`src/rtl/alu_seq_n_bits.sv`:
```
// Sequential N-bit ALU. Single-cycle ops (add/sub/logic/shift/pass) finish on the accepting edge.
// Mul, div and mod run N shift-add / restoring-divide iterations in CALC.
module alu_seq_n_bits #(
    parameter int N = 8
) (
    input  logic         clk,
    input  logic         rst_n,
    input  logic         start,
    input  logic [N-1:0] a,
    input  logic [N-1:0] b,
    input  logic [3:0]   control,
    output logic [N-1:0] result,
    output logic         v,
    output logic         c,
    output logic         n,
    output logic         z,
    output logic         dz,
    output logic         busy,
    output logic         done
);
    localparam int CNT_W = $clog2(N);

    typedef enum logic {IDLE, CALC} state_t;

    state_t           state, state_nxt;
    logic [CNT_W-1:0] cnt;
    logic [2*N-1:0]   acc, acc_nxt;
    logic [N-1:0]     divisor;
    logic             op_mul, op_mod;

    logic             go_multi, last_iter;
    logic [N:0]       sum_ext;
    logic [N-1:0]     r_fast, r_slow, rem_sub;
    logic             v_fast, c_fast, dz_fast, c_slow;
    logic [N:0]       mul_sum, div_shift;

    function automatic logic add_ovf(input logic sa, input logic sb, input logic sr);
        return (sa == sb) && (sr != sa);
    endfunction

    assign go_multi  = ((control == 4'd7) || (control == 4'd8) || (control == 4'd9)) && (b != '0);
    assign last_iter = (cnt == CNT_W'(N - 1));

    always_comb begin
        sum_ext = '0;
        r_fast  = a;
        v_fast  = 1'b0;
        c_fast  = 1'b0;
        dz_fast = 1'b0;
        case (control)
            4'd0: begin
                sum_ext = {1'b0, a} + {1'b0, b};
                r_fast  = sum_ext[N-1:0];
                c_fast  = sum_ext[N];
                v_fast  = add_ovf(a[N-1], b[N-1], sum_ext[N-1]);
            end
            4'd1: begin
                sum_ext = {1'b0, a} + {1'b0, ~b} + (N+1)'(1);
                r_fast  = sum_ext[N-1:0];
                c_fast  = sum_ext[N];
                v_fast  = add_ovf(a[N-1], ~b[N-1], sum_ext[N-1]);
            end
            4'd2: r_fast = a & b;
            4'd3: r_fast = a | b;
            4'd4: r_fast = a ^ b;
            4'd5: r_fast = (b >= N'(N)) ? '0 : (a >> b);
            4'd6: r_fast = (b >= N'(N)) ? '0 : (a << b);
            // Only reached with b == 0 for 7/8/9; nonzero b goes through CALC
            4'd7: begin
                r_fast  = a;
                dz_fast = (b == '0);
            end
            4'd8: r_fast = '0;
            4'd9: begin
                r_fast  = '1;
                dz_fast = (b == '0);
            end
            default: r_fast = a;
        endcase
    end

    // acc holds {high/remainder, low/multiplier-or-quotient}
    always_comb begin
        mul_sum   = {1'b0, acc[2*N-1:N]} + (acc[0] ? {1'b0, divisor} : '0);
        div_shift = {acc[2*N-1:N], acc[N-1]};
        rem_sub   = div_shift[N-1:0] - divisor;
        if (op_mul)
            acc_nxt = {mul_sum, acc[N-1:1]};
        else if (div_shift >= {1'b0, divisor})
            acc_nxt = {rem_sub, acc[N-2:0], 1'b1};
        else
            acc_nxt = {div_shift[N-1:0], acc[N-2:0], 1'b0};
        r_slow = (!op_mul && op_mod) ? acc_nxt[2*N-1:N] : acc_nxt[N-1:0];
        c_slow = op_mul && (acc_nxt[2*N-1:N] != '0);
    end

    always_comb begin
        state_nxt = state;
        case (state)
            IDLE:    if (start && go_multi) state_nxt = CALC;
            CALC:    if (last_iter) state_nxt = IDLE;
            default: state_nxt = IDLE;
        endcase
    end

    always_ff @(posedge clk or negedge rst_n) begin
        if (!rst_n) state <= IDLE;
        else        state <= state_nxt;
    end

    always_ff @(posedge clk or negedge rst_n) begin
        if (!rst_n) begin
            cnt    <= '0;
            busy   <= 1'b0;
            done   <= 1'b0;
            result <= '0;
            v      <= 1'b0;
            c      <= 1'b0;
            n      <= 1'b0;
            z      <= 1'b0;
            dz     <= 1'b0;
        end else begin
            done <= 1'b0;
            if (state == IDLE) begin
                cnt <= '0;
                if (start && go_multi) begin
                    busy <= 1'b1;
                end else if (start) begin
                    result <= r_fast;
                    v      <= v_fast;
                    c      <= c_fast;
                    n      <= r_fast[N-1];
                    z      <= (r_fast == '0);
                    dz     <= dz_fast;
                    done   <= 1'b1;
                end
            end else begin
                cnt <= cnt + 1'b1;
                if (last_iter) begin
                    cnt    <= '0;
                    busy   <= 1'b0;
                    done   <= 1'b1;
                    result <= r_slow;
                    v      <= 1'b0;
                    c      <= c_slow;
                    n      <= r_slow[N-1];
                    z      <= (r_slow == '0);
                    dz     <= 1'b0;
                end
            end
        end
    end

    // Working registers need no reset: they are loaded on every CALC entry
    always_ff @(posedge clk) begin
        if (state == IDLE && start && go_multi) begin
            acc     <= {{N{1'b0}}, a};
            divisor <= b;
            op_mul  <= (control == 4'd8);
            op_mod  <= (control == 4'd7);
        end else if (state == CALC) begin
            acc <= acc_nxt;
        end
    end
endmodule

```
`config.mk`:
```
export PLATFORM = ihp-sg13g2
export DESIGN_NAME = alu_seq_n_bits
export DESIGN_NICKNAME = d
export VERILOG_FILES = /design/src/rtl/alu_seq_n_bits.sv
export SDC_FILE = /design/constraint.sdc
export NUM_CORES = 1
export LEC_CHECK = 0
export ABC_AREA = 1
export BUFFER_PORTS_ARGS = -buffer_cell sg13g2_buf_4
export CAP_MARGIN = 10
export CORE_UTILIZATION = 49
export CTS_BUF_LIST = sg13g2_buf_4 sg13g2_buf_8 sg13g2_buf_16
export CTS_CLUSTER_DIAMETER = 120
export DETAILED_ROUTE_END_ITERATION = 8
export PLACE_DENSITY = 0.68
export SYNTH_ARGS = -nofsm -noshare
export SYNTH_HDL_FRONTEND = slang
export SYNTH_SLANG_ARGS = --single-unit
export TNS_END_PERCENT = 1
```
`constraint.sdc`:
```
create_clock -name clk -period 2.4 [get_ports clk]
set_input_delay 0.12 -clock clk [delete_from_list [all_inputs] [get_ports clk]]
set_output_delay 0.12 -clock clk [all_outputs]
set_load 0.01 [all_outputs]
```
---- Word-level counts from Yosys, hierarchy flattened ----
Cells that the tools add are included.
word-level totals
  bits of input ports ..................... 23
  output and inout bits ................... 15
  word-level logic and storage cells ...... 116
  bits in registers ....................... 45
cells by class
  $add $sub $neg .......................... 6
  equal/unequal tests ..................... 16
  muxes and demuxes ....................... 46
  shift operators ......................... 2
  bitwise gates (word level) .............. 6
  reduce and logical (&&, ||, !) cells .... 23
  $lt $le $gt $ge ......................... 2
operator list
  kind                                                                    number
  8-bit 2-to-1 mux                                                        10
  8-bit one-hot mux with 9 select lines                                   1
  16-bit 2-to-1 mux                                                       2
  1-bit 2-to-1 mux                                                        28
  8-bit by 8-bit adder with 9-bit output                                  3
  8-bit zero test                                                         3
  4-bit by 3-bit equality test with 1-bit output (second input constant)  4
  8-bit nonzero test                                                      2
  9-bit by 1-bit adder with 9-bit output (second input constant)          1
  9-bit by 8-bit >= comparator with 1-bit output                          1
  8-bit bitwise AND                                                       1
  4-bit by 2-bit equality test with 1-bit output (second input constant)  2
  4-bit equality test (second input constant)                             2
  8-bit by 4-bit >= comparator with 1-bit output (second input constant)  1
  1-bit logical AND                                                       8
  8-bit inverter                                                          1
  8-bit bitwise OR                                                        1
  8-bit by 8-bit left shift with 8-bit output                             1
  8-bit by 8-bit right shift with 8-bit output                            1
  8-bit subtractor                                                        1
  8-bit bitwise XOR                                                       1
  3-bit 2-to-1 mux                                                        2
  1-bit one-hot mux with 2 select lines                                   3
  2-bit nonzero test                                                      3
  other kinds (14)                                                        18

---- Longest topological paths before layout ----
Gate-level depths: netlist of the first run.
  depth after elaboration ................. 9
  gate-level depth with buffers ........... 23
  gate-level depth less buffers ........... 23

---- Least setup slack after synthesis of the first run ----
OpenSTA, ideal clock, no wires.
  path type ............................... register to register
  start point ............................. register divisor[0]
  end point ............................... register z
  period minus slack after synthesis ...... 1.760 ns
  setup slack ............................. 0.640 ns
  data required time ...................... 2.279 ns
  stages on the path, launching flop included .. 23
  path buffers ............................ 2
  library setup time ...................... 0.121 ns
  arrival ................................. 1.639 ns
  cells stage by stage .................... dfrbpq_1 inv_4 nor2_2 o21ai_1 nand2_2 nand2_2 nand2_2 nand2_2 nand2_2 nand2_2 nand2_2 nand3_1 nand3_1 buf_4 nand3_1 buf_4 nand2_2 nand3_1 a21oi_2 nand3_1 nor2_2 nand2_2 a21oi_2
on the way
  word-level cells in the longest chain between the ends .. 7
  elaborated cells between the ends (all ways) .. 10
  classes of those cells .................. 2 x add/sub; 1 x order compare; 6 x mux; 1 x reduce/logical
ends and longest elaborated chain
  what                                                                         line    text
  start: declaration                                                           28      logic [N-1:0] divisor;
  start signal: assignment                                                     158     divisor <= b;
  8-bit subtractor, or another cell as far along                               86      rem_sub = div_shift[N-1:0] - divisor;
  16-bit 2-to-1 mux or 8-bit by 8-bit adder with 9-bit output (tied branches)  89, 84
  16-bit 2-to-1 mux *                                                          87      if (op_mul)
  8-bit 2-to-1 mux *                                                           93      r_slow = (!op_mul && op_mod) ? acc_nxt[2*N-1:N] : acc_nxt[N-1:0];
  8-bit zero test *                                                            147     z <= (r_slow == '0);
  1-bit 2-to-1 mux *                                                           139     if (last_iter) begin
  1-bit 2-to-1 mux *                                                           124     if (state == IDLE) begin
  end signal: assignment                                                       133     z <= (r_fast == '0);
  end signal: assignment                                                       147
  end: declaration                                                             16      output logic z,
Every way passes the cells marked *; elsewhere a longest branch is shown, timed or not. The select of a mux whose other input is x is not followed.
A chain may end at the register's enable or synchronous reset.

---- Worst setup path in the final report of the first run ----
  start point ............................. register acc[7]
  end point ............................... register z
on the way
  word-level cells in the longest chain between the ends .. 7
  elaborated cells between the ends (all ways) .. 8
  classes of those cells .................. 1 x add/sub; 1 x order compare; 5 x mux; 1 x reduce/logical
ends and longest elaborated chain
  what                                                                                line    text
  start: declaration                                                                  27      logic [2*N-1:0] acc, acc_nxt;
  start signal: assignment                                                            157     acc <= {{N{1'b0}}, a};
  start signal: assignment                                                            162     acc <= acc_nxt;
  8-bit subtractor or 9-bit by 8-bit >= comparator with 1-bit output (tied branches)  86, 89
  16-bit 2-to-1 mux                                                                   89      else if (div_shift >= {1'b0, divisor})
  16-bit 2-to-1 mux *                                                                 87
  8-bit 2-to-1 mux *                                                                  93
  8-bit zero test *                                                                   147
  1-bit 2-to-1 mux *                                                                  139
  1-bit 2-to-1 mux *                                                                  124
Marks and branches as above.

==> impl_metrics.yaml, run 1 <==
outcome:
  status: "complete, no violations"
final_layout:
  final_util_pct: 55.9
  drive_gt1_share_pct: 10.4
  final_area_um2: 8440
  syn_to_final_growth_pct: 10.1
  antennaDiodeCount: 0
  nets: 779
global_routing:
  grt_pass1_vias: 4526
  antenna_found_initial: 0
  global_route.overflow_total: 0
  grt_pass1_wl_um: 29100
  grt_max_degree: 9
  gr-usage-all-layers_pct: 9.79
sta:
  grt_setup_unrepaired: "no"
  fin_setup_tns_ns: 0
  hold_violations: 0
  fin_crit_ns: 2.16
  drv_fanout: 0
  max_slew_margin_pct: 85.2
  fin_worst_skew_ns: 0.0109
  fin_crit_sh_pct: 90.1
  finalSetupViolations: 0
  fmax_ghz: 0.462
  drv_slew: 0
  tightest_slew_ns: 0.372
clock_network:
  cts_made_buffers: 9
  insertion_delay_ns: 0.23
  cts.sinks: 44
  cts_root_buf: "buf_4"
  clk_pin_slew_worst_paths_ns: 0.06
  post_cts_resized: 0
  clockBufferDepth: 2
  cts_tree: "built"
  cts_hold_buf: 0
  cts_setup_buffers: 0
  ctsHtreeMaxLevel: 3
synthesis:
  synth_common_cells: "nand2_1 (133), inv_1 (86), o21ai_1 (76), nand3_1 (56), nor2_1 (49)"
  yosysMostFrequentCell: "nand2_1"
  synth_comb_area_leader: "simple AND/OR/NAND/NOR gates"
  yosysWarnings: 1
  yosysTopAreaCell: "dfrbpq_1"
  syn_area_um2: 7670
  synth.top_cell.area_share_pct: 28.1
  muxShareOfSynthArea_pct: 0.473
  ys.flop_type: "dfrbpq_1"
  syn_inst: 680
  ys_seq_area_share_pct: 28.1
  synth.area.top_cells: "dfrbpq_1 (28%), nand2_1 (13%), o21ai_1 (9.0%)"
  synth_cell_types: 35
  synth_area_per_cell_um2: 11.3
  synth_compound_area_share_pct: 19.4
  synth-simple-area-share_pct: 36.7
  synth-xor-area-share_pct: 3.79
  ys_seq_elements: 44
drt:
  drcViolationCount: 0
  firstDrtPassIters: 4
  drt_wl_total_um: 18400
  viasPerCell: 6.27
  wl_per_cell_um: 24.3
  antenna_left: 0
  via_count: 4755
  drt-initial-drc-count: 359
worst_setup_path:
  critical_path.cell_chain: "nor2_2 > o21ai_1 > nand2_2 > nand2_2 > nand2_2 > nand2_2 > nand2_2 > nand2_2 > nand2_2 > nand3_1 > nand3_1 > nand3_1 > buf_1 > nand2_1 > nand2_1 > nand3_1 > nand3_1 > nand2_1 > nor2_1 > nand2_2 > a21oi_2"
  r2r_slack_ns: 0.24
  slowest_delay_ns: 0.24
  cp-startpoint: "acc[7]$_DFFE_PP_"
  cp.required_ns: 2.51
  end_kind: "flop"
  path_common_cell: "nand2_2"
  crit_buf_inv: 1
  r2r_end: "z$_DFFE_PN0P_"
  crit_type: "flop to flop"
  worst_ep_arrival_time_ns: 2.28
  cp_max_fo: 8
  cp_slowest_cell: "dfrbpq_1"
  critPathTopFamily: "simple AND/OR/NAND/NOR gates"
  reg2regPathDepth: 21
  crit_path_start_kind: "flop"
  r2r-start: "acc[7]$_DFFE_PP_"
placed_design:
  placed_cell_area_um2: 8280
  hpwl_um: 15300
  finalWeightedCongestion: 0.567
  io_buffers: 37
floorplanning:
  die-area_um2: 25600
  start_util_pct: 50.8
  chipHeight_um: 160
  io_pins: 38
  nWellTaps: 0
  die_x_um: 160
  core_um2: 15100
  fp-row-count: 32
power_and_ir_drop:
  power_density_nw_per_um2: 500
  p_leak_nw: 441
  ir_drop_mv: 12.0
worst_hold_path:
  min_path_type: "primary input to asynchronous set/reset pin"
job:
  maxCapViolations: 0
==> layout by cell type (no fill, tap or decap), drive strengths merged, types with 15 or more instances in the layout <==
| cell | netlist | layout |
|---|---|---|
| tiehi | 1 | 26 |
| inv | 89 | 93 |
| buf | 35 | 84 |
| nor3 | 15 | 15 |
| nand2b | 24 | 24 |
| a21oi | 50 | 50 |
| nand3 | 56 | 56 |
| nand2 | 150 | 150 |
| o21ai | 76 | 76 |
| nor2 | 55 | 55 |
| dfrbpq | 44 | 44 |
| nor2b | 15 | 15 |
==> sequential cells by signal (all words and copies together), names as in the netlist <==
name and flops:
acc 16, busy 1, c 1, cnt 3, divisor 8, done 1, dz 1, op_mod 1
op_mul 1, result 8, state 1, v 1, z 1
==> worst reg2reg max path, stage delays in order (launching register included) <==
cell and delay [ns]:
dfrbpq_1 0.24, nor2_2 0.07, o21ai_1 0.15, nand2_2 0.07, nand2_2 0.05, nand2_2 0.05, nand2_2 0.05, nand2_2 0.05
nand2_2 0.04, nand2_2 0.05, nand3_1 0.06, nand3_1 0.24, nand3_1 0.14, buf_1 0.19, nand2_1 0.08, nand2_1 0.04
nand3_1 0.10, nand3_1 0.06, nand2_1 0.09, nor2_1 0.10, nand2_2 0.07, a21oi_2 0.06
==> logic make-up after synthesis <==
logic type | Yosys count
AND/OR/NAND/NOR | 336
AO/OA/AOI/OAI | 153
buffers and inverters | 124
flip-flops | 44
XOR/XNOR | 20
multiplexers | 2
other | 1
==> power breakdown <==
part	switching (W)	total [W]	internal [W]
registers	0.000196	0.00166	0.00146
clock network	0.000179	0.000322	0.000143
logic	0.00136	0.00225	0.000883
==> per-layer routing <==
layer	share of wire, %	track usage [%]	vias to the layer above	wire (um)
Metal5	0.0054	0	-	1
Metal4	7.5	0.776	2	1380
Metal3	44	14.7	211	8070
Metal2	49	25.0	2149	8960
Metal1	-	-	2393	-
==> final cells by class <==
class	count	area, um2
Inverter	89	504
Clock buffer	9	131
Clock inverter	4	21.8
Fill cell	938	6650
Multi-Input combinational cell	511	4630
Tie cell	26	189
Sequential cell	44	2160
Timing Repair Buffer	75	815
==> worst max path at each step <==
stage | end | depth (start not counted)
final | z$_DFFE_PN0P_ | 21
after floorplan | z$_DFFE_PN0P_ | 22
after detailed placement | z$_DFFE_PN0P_ | 22
after CTS | z$_DFFE_PN0P_ | 22
after global placement | z$_DFFE_PN0P_ | 22
after global routing | z$_DFFE_PN0P_ | 21
==> stage by stage <==
| step | power, W | setup WS, ns | instances | hold WS [ns] |
|---|---|---|---|---|
| 2_1_floorplan | 0.00332 | 0.640 | 705 | 0.217 |
| 3_3_place_gp | 0.00383 | 0.341 | 743 | 0.276 |
| 3_5_place_dp | 0.00387 | 0.211 | 743 | 0.282 |
| 4_1_cts | 0.00420 | 0.168 | 756 | 0.0600 |
| 5_1_grt | 0.00456 | 0.0126 | 758 | 0.0444 |
| 6_report | 0.00422 | 0.237 | 758 | 0.0707 |
Power figures use the tool's default switching activity.
==> run 2, diff against run 1 <==
--- a/config.mk
+++ b/config.mk
@@ -8,11 +8,13 @@
 export ABC_AREA = 1
 export BUFFER_PORTS_ARGS = -buffer_cell sg13g2_buf_4
 export CAP_MARGIN = 10
-export CORE_UTILIZATION = 49
+export CELL_PAD_IN_SITES_DETAIL_PLACEMENT = 2
+export CELL_PAD_IN_SITES_GLOBAL_PLACEMENT = 2
+export CORE_UTILIZATION = 37
 export CTS_BUF_LIST = sg13g2_buf_4 sg13g2_buf_8 sg13g2_buf_16
 export CTS_CLUSTER_DIAMETER = 120
 export DETAILED_ROUTE_END_ITERATION = 8
-export PLACE_DENSITY = 0.68
+export PLACE_DENSITY = 0.84
 export SYNTH_ARGS = -nofsm -noshare
 export SYNTH_HDL_FRONTEND = slang
 export SYNTH_SLANG_ARGS = --single-unit
==> impl_metrics.yaml, run 2 (synthesis results as in run 1) <==
sta:
  fin_worst_skew_ns: 0.00409
  fin_crit_ns: 2.17
  max_slew_margin_pct: 81.3
  fin_crit_sh_pct: 90.2
  worst_slack_ns: 0.234
  drv_fanout: 0
  holdWs_ns: 0.122
  drv_slew: 0
  tightest_slew_ns: 0.468
  fmax_ghz: 0.462
  grt_setup_unrepaired: "yes"
  finalSetupViolations: 0
  hold_violations: 0
floorplanning:
  start_util_pct: 38.2
  io_pins: 38
  nWellTaps: 0
  core_um2: 20100
  die-area_um2: 32000
  fp-row-count: 37
  die_x_um: 179
  chipHeight_um: 179
final_layout:
  nets: 778
  drive_gt1_share_pct: 10.6
  syn_to_final_growth_pct: 11.2
  final_common_cell: "nand2_1"
  reg.largest.list: "acc: 16 flops, divisor: 8 flops, result: 8 flops"
  mostFrequentLayoutCells: "nand2_1 (133), inv_1 (90), o21ai_1 (76), nand3_1 (56), nor2_1 (49)"
  top_register: "acc"
  antennaDiodeCount: 0
  largest_register_ffs: 16
  fillCellCount: 1505
  fin_cells: 757
  final_area_um2: 8520
clock_network:
  insertion_delay_ns: 0.18
  clockBufferDepth: 2
  cts_root_buf: "buf_8"
  cts_made_buffers: 9
  cts_hold_buf: 0
  ctsHtreeMaxLevel: 3
  cts.sinks: 44
  cts_tree: "built"
  clk_pin_slew_worst_paths_ns: 0.03
drt:
  viasPerCell: 6.29
  via_count: 4762
  drt_wl_total_um: 23500
  antenna_left: 0
  wl_metal2_um: 12700
  wl_per_cell_um: 31.0
  wl_metal4_um: 604
  drt-initial-drc-count: 249
  firstDrtPassIters: 5
  drcViolationCount: 0
  metal3_length_um: 10100
global_routing:
  global_route.overflow_total: 0
  grt_pass1_vias: 4995
  gr-usage-all-layers_pct: 10.1
  antenna_found_initial: 0
  grt_max_degree: 9
  grt_pass1_wl_um: 35900
placed_design:
  placed_cell_area_um2: 8270
  finalWeightedCongestion: 0.598
  hpwl_um: 19400
  dp_slack_ns: -0.0381
  io_buffers: 37
  dp.cells: 742
worst_setup_path:
  end_kind: "flop"
  crit_path_start_kind: "flop"
  cp_slowest_cell: "dfrbpq_1"
  critical_path.cell_chain: "inv_4 > nor2_2 > o21ai_1 > nand2_2 > nand2_2 > nand2_2 > nand2_2 > nand2_2 > nand2_2 > nand2_2 > nand3_1 > nand3_1 > nand3_1 > buf_2 > nand2b_1 > nand2_1 > nand3_1 > nand2_1 > nand2_1 > nor2_2 > nand2_2 > a21oi_2"
  path_common_cell: "nand2_2"
  crit_buf_inv: 2
  cp.required_ns: 2.46
  slowest_delay_ns: 0.25
  critPathTopFamily: "simple AND/OR/NAND/NOR gates"
  crit_type: "flop to flop"
  worst_ep_arrival_time_ns: 2.22
  cp_max_fo: 8
job:
  maxCapViolations: 0
power_and_ir_drop:
  ir_drop_mv: 12.0
  total_power_w: 0.00453
  p_leak_nw: 727
  power_density_nw_per_um2: 531
worst_hold_path:
  min_path_type: "primary input to asynchronous set/reset pin"
outcome:
  status: "complete, no violations"
run 2: changes by cell type in the layout (fill, tap and decap cells not counted), sizes merged:
cell and change:
buf -1
run 2: final timing paths:
check / startpoint / slack [ns] / depth (start not counted) / to
worst max-delay path: divisor[0]$_DFFE_PP_ / 0.23 / 22 / z$_DFFE_PN0P_
worst min-delay path: rst_n / 0.12 / 1 / cnt[1]$_DFF_PN0_
worst max register to register: divisor[0]$_DFFE_PP_ / 0.23 / 22 / z$_DFFE_PN0P_
worst min register to register: dz$_DFFE_PN0P_ / 0.29 / 2 / dz$_DFFE_PN0P_
max in group asynchronous: rst_n / 1.98 / 2 / z$_DFFE_PN0P_
min in group clk: start / 0.18 / 3 / dz$_DFFE_PN0P_
run 2: final cells by class:
| type | count | area, um2 | area share [%] |
|---|---|---|---|
| Tie cell | 26 | 189 | 2.21 |
| Multi-Input combinational cell | 511 | 4630 | 54.4 |
| Inverter | 89 | 504 | 5.92 |
| Clock buffer | 9 | 212 | 2.49 |
| Timing Repair Buffer | 74 | 807 | 9.47 |
| Sequential cell | 44 | 2160 | 25.3 |
| Clock inverter | 4 | 21.8 | 0.255 |
run 2: where the power goes:
part	internal (W)	switching [W]	total [W]
Clock	0.000281	0.000204	0.000485
Sequential	0.00147	0.000222	0.00169
Combinational	0.000881	0.00148	0.00236
run 2: what timing repair did:
action,in CTS,in global routing
pin swaps,0,1
setup endpoints to repair,4,6
resized for setup,0,2
setup buffers,1,1
run 2: metrics by stage:
step / setup TNS, ns / util (%)
after floorplan: 0 / -
after global placement: 0 / 41.2
after detailed placement: -0.0848 / 41.2
after CTS: 0 / 42.4
after global routing: -0.0209 / 42.5
final: 0 / 42.5
run 2: per-layer routing:
layer / share of wire (%) / vias up / global-route usage, %
Metal1: - / 2385 / -
Metal2: 54 / 2291 / 25.7
Metal3: 43 / 84 / 15.5
Metal4: 2.6 / 2 / 0.0704
Metal5: 0.13 / - / 0
run 2: worst register-to-register path: cells and delay by family (launching register included):
kind,cells,stage delay (ns)
AND/OR/NAND/NOR,18,1.41
AO/OA/AOI/OAI,2,0.18
buffers and inverters,2,0.22
flip-flops,1,0.25
==> run 3, diff against run 2 <==
--- a/config.mk
+++ b/config.mk
@@ -10,11 +10,11 @@
 export CAP_MARGIN = 10
 export CELL_PAD_IN_SITES_DETAIL_PLACEMENT = 2
 export CELL_PAD_IN_SITES_GLOBAL_PLACEMENT = 2
-export CORE_UTILIZATION = 37
+export CORE_UTILIZATION = 33
 export CTS_BUF_LIST = sg13g2_buf_4 sg13g2_buf_8 sg13g2_buf_16
 export CTS_CLUSTER_DIAMETER = 120
 export DETAILED_ROUTE_END_ITERATION = 8
-export PLACE_DENSITY = 0.84
+export PLACE_DENSITY = 0.79
 export SYNTH_ARGS = -nofsm -noshare
 export SYNTH_HDL_FRONTEND = slang
 export SYNTH_SLANG_ARGS = --single-unit
==> constraint.sdc (replaced) <==
create_clock -name clk -period 1.88 [get_ports clk]
set_input_delay 0.094 -clock clk [delete_from_list [all_inputs] [get_ports clk]]
set_output_delay 0.094 -clock clk [all_outputs]
set_load 0.01 [all_outputs]
==> impl_metrics.yaml, run 3 (synthesis results as in run 1) <==
clock_network:
  ctsHtreeMaxLevel: 3
  insertion_delay_ns: 0.18
  clk_pin_slew_worst_paths_ns: 0.04
  cts_hold_buf: 0
  clockBufferDepth: 2
  cts_root_buf: "buf_8"
  cts.sinks: 44
  cts_made_buffers: 9
  cts_tree: "built"
drt:
  wl_per_cell_um: 30.2
  viasPerCell: 6.10
  antenna_left: 0
  drt_wl_total_um: 25600
  drt-initial-drc-count: 295
  via_count: 5169
  firstDrtPassIters: 5
  drcViolationCount: 0
worst_setup_path:
  r2r_end: "result[0]$_DFFE_PN0P_"
  crit_path_start_kind: "flop"
  cp.required_ns: 1.93
  r2r_slack_ns: -0.11
  critical_path.cell_chain: "inv_4 > nor2_2 > o21ai_1 > buf_2 > nand2_2 > nand2_2 > nand2_2 > nand2_2 > nand2_2 > nand2_2 > nand2_2 > nand3_1 > nand3_1 > nand3_1 > buf_4 > buf_1 > nand2_1 > nand2_1 > nand3_1 > nand3_1 > nand2_2 > o21ai_1 > o21ai_1"
  slowest_delay_ns: 0.19
  end_kind: "flop"
  cp_slowest_cell: "dfrbpq_2"
  cp_max_fo: 7
  r2r-start: "divisor[0]$_DFFE_PP_"
  critPathTopFamily: "simple AND/OR/NAND/NOR gates"
  cp-startpoint: "divisor[0]$_DFFE_PP_"
  worst_ep_arrival_time_ns: 2.05
  crit_type: "flop to flop"
  crit_buf_inv: 4
  reg2regPathDepth: 23
  path_common_cell: "nand2_2"
sta:
  drv_fanout: 0
  fin_crit_sh_pct: 106
  fin_crit_ns: 1.99
  hold_violations: 0
  tightest_slew_ns: 0.364
  drv_slew: 0
  grt_setup_unrepaired: "yes"
  worst_slack_ns: -0.114
  fin_worst_skew_ns: 0.00807
  fmax_ghz: 0.501
  holdWs_ns: 0.101
  finalSetupViolations: 8
  max_slew_margin_pct: 85.5
final_layout:
  antennaDiodeCount: 0
  syn_to_final_growth_pct: 22.0
  final_util_pct: 41.8
  reg.largest.list: "acc: 16 flops, divisor: 8 flops, result: 8 flops"
  largest_register_ffs: 16
  final_area_um2: 9350
  mostFrequentLayoutCells: "buf_1 (120), nand2_1 (113), inv_1 (89), o21ai_1 (76), nand3_1 (56)"
  top_register: "acc"
  nets: 869
  final_common_cell: "buf_1"
  drive_gt1_share_pct: 13.8
worst_hold_path:
  min_path_type: "primary input to asynchronous set/reset pin"
global_routing:
  grt_pass1_wl_um: 39000
  antenna_found_initial: 0
  grt_pass1_vias: 5366
  gr-usage-all-layers_pct: 9.68
  grt_max_degree: 9
  global_route.overflow_total: 0
floorplanning:
  start_util_pct: 34.3
  nWellTaps: 0
  die_x_um: 187
  chipHeight_um: 187
  fp-row-count: 39
  die-area_um2: 35100
  io_pins: 38
  core_um2: 22400
placed_design:
  hpwl_um: 20500
  placed_cell_area_um2: 8760
  finalWeightedCongestion: 0.501
  io_buffers: 37
power_and_ir_drop:
  power_density_nw_per_um2: 686
  ir_drop_mv: 13.7
  p_leak_nw: 827
outcome:
  status: "complete, but fails checks"
  violations: "negative setup slack"
job:
  maxCapViolations: 0
## run 3: changes by cell type in the layout (fill, tap and decap cells not counted), sizes merged
| cell | change |
|---|---|
| buf | +91 |
## run 3: what timing repair did
action	4_1_cts	5_1_grt
pin swaps	3	13
setup buffers	15	14
setup endpoints to repair	7	19
gates resized for setup	17	21
## run 3: worst max-delay path by stage
stage                     cells past startpoint                    end
after floorplan                              22          z$_DFFE_PN0P_
after global placement                       17          z$_DFFE_PN0P_
after detailed placement                     17          z$_DFFE_PN0P_
after CTS                                    21          z$_DFFE_PN0P_
after global routing                         23          z$_DFFE_PN0P_
final                                        23  result[0]$_DFFE_PN0P_
## run 3: area by class of cell
type                    instances  area [um2]
fillers                      1652       13000
multi-input cells             511        4730
flip-flops and latches         44        2160
repair buffers                165        1520
inverters                      89         510
clock buffers                   9         212
tie cells                      26         189
clock inverters                 4        21.8
## run 3: stage by stage
stage	total power, W	setup WS [ns]	setup TNS [ns]	cells
after detailed placement	0.00527	-0.144	-0.481	807
after CTS	0.00616	-0.0105	-0.0105	835
final	0.00641	-0.114	-0.532	848
after global placement	0.00510	-0.0808	-0.0844	807
after floorplan	0.00423	0.120	0	705
after global routing	0.00691	-0.307	-2.96	848
## run 3: report_power, final
part	switching (W)	internal (W)
Sequential	0.000250	0.00188
Clock	0.000264	0.000358
Combinational	0.00221	0.00144
## run 3: metal layers
layer   global-route usage, %  vias up  routed length [um]
Metal1                      -     2582                   -
Metal5                      0        -                  20
Metal3                   14.1      158               10500
Metal4                  0.264        5                1100
Metal2                   25.8     2424               14000
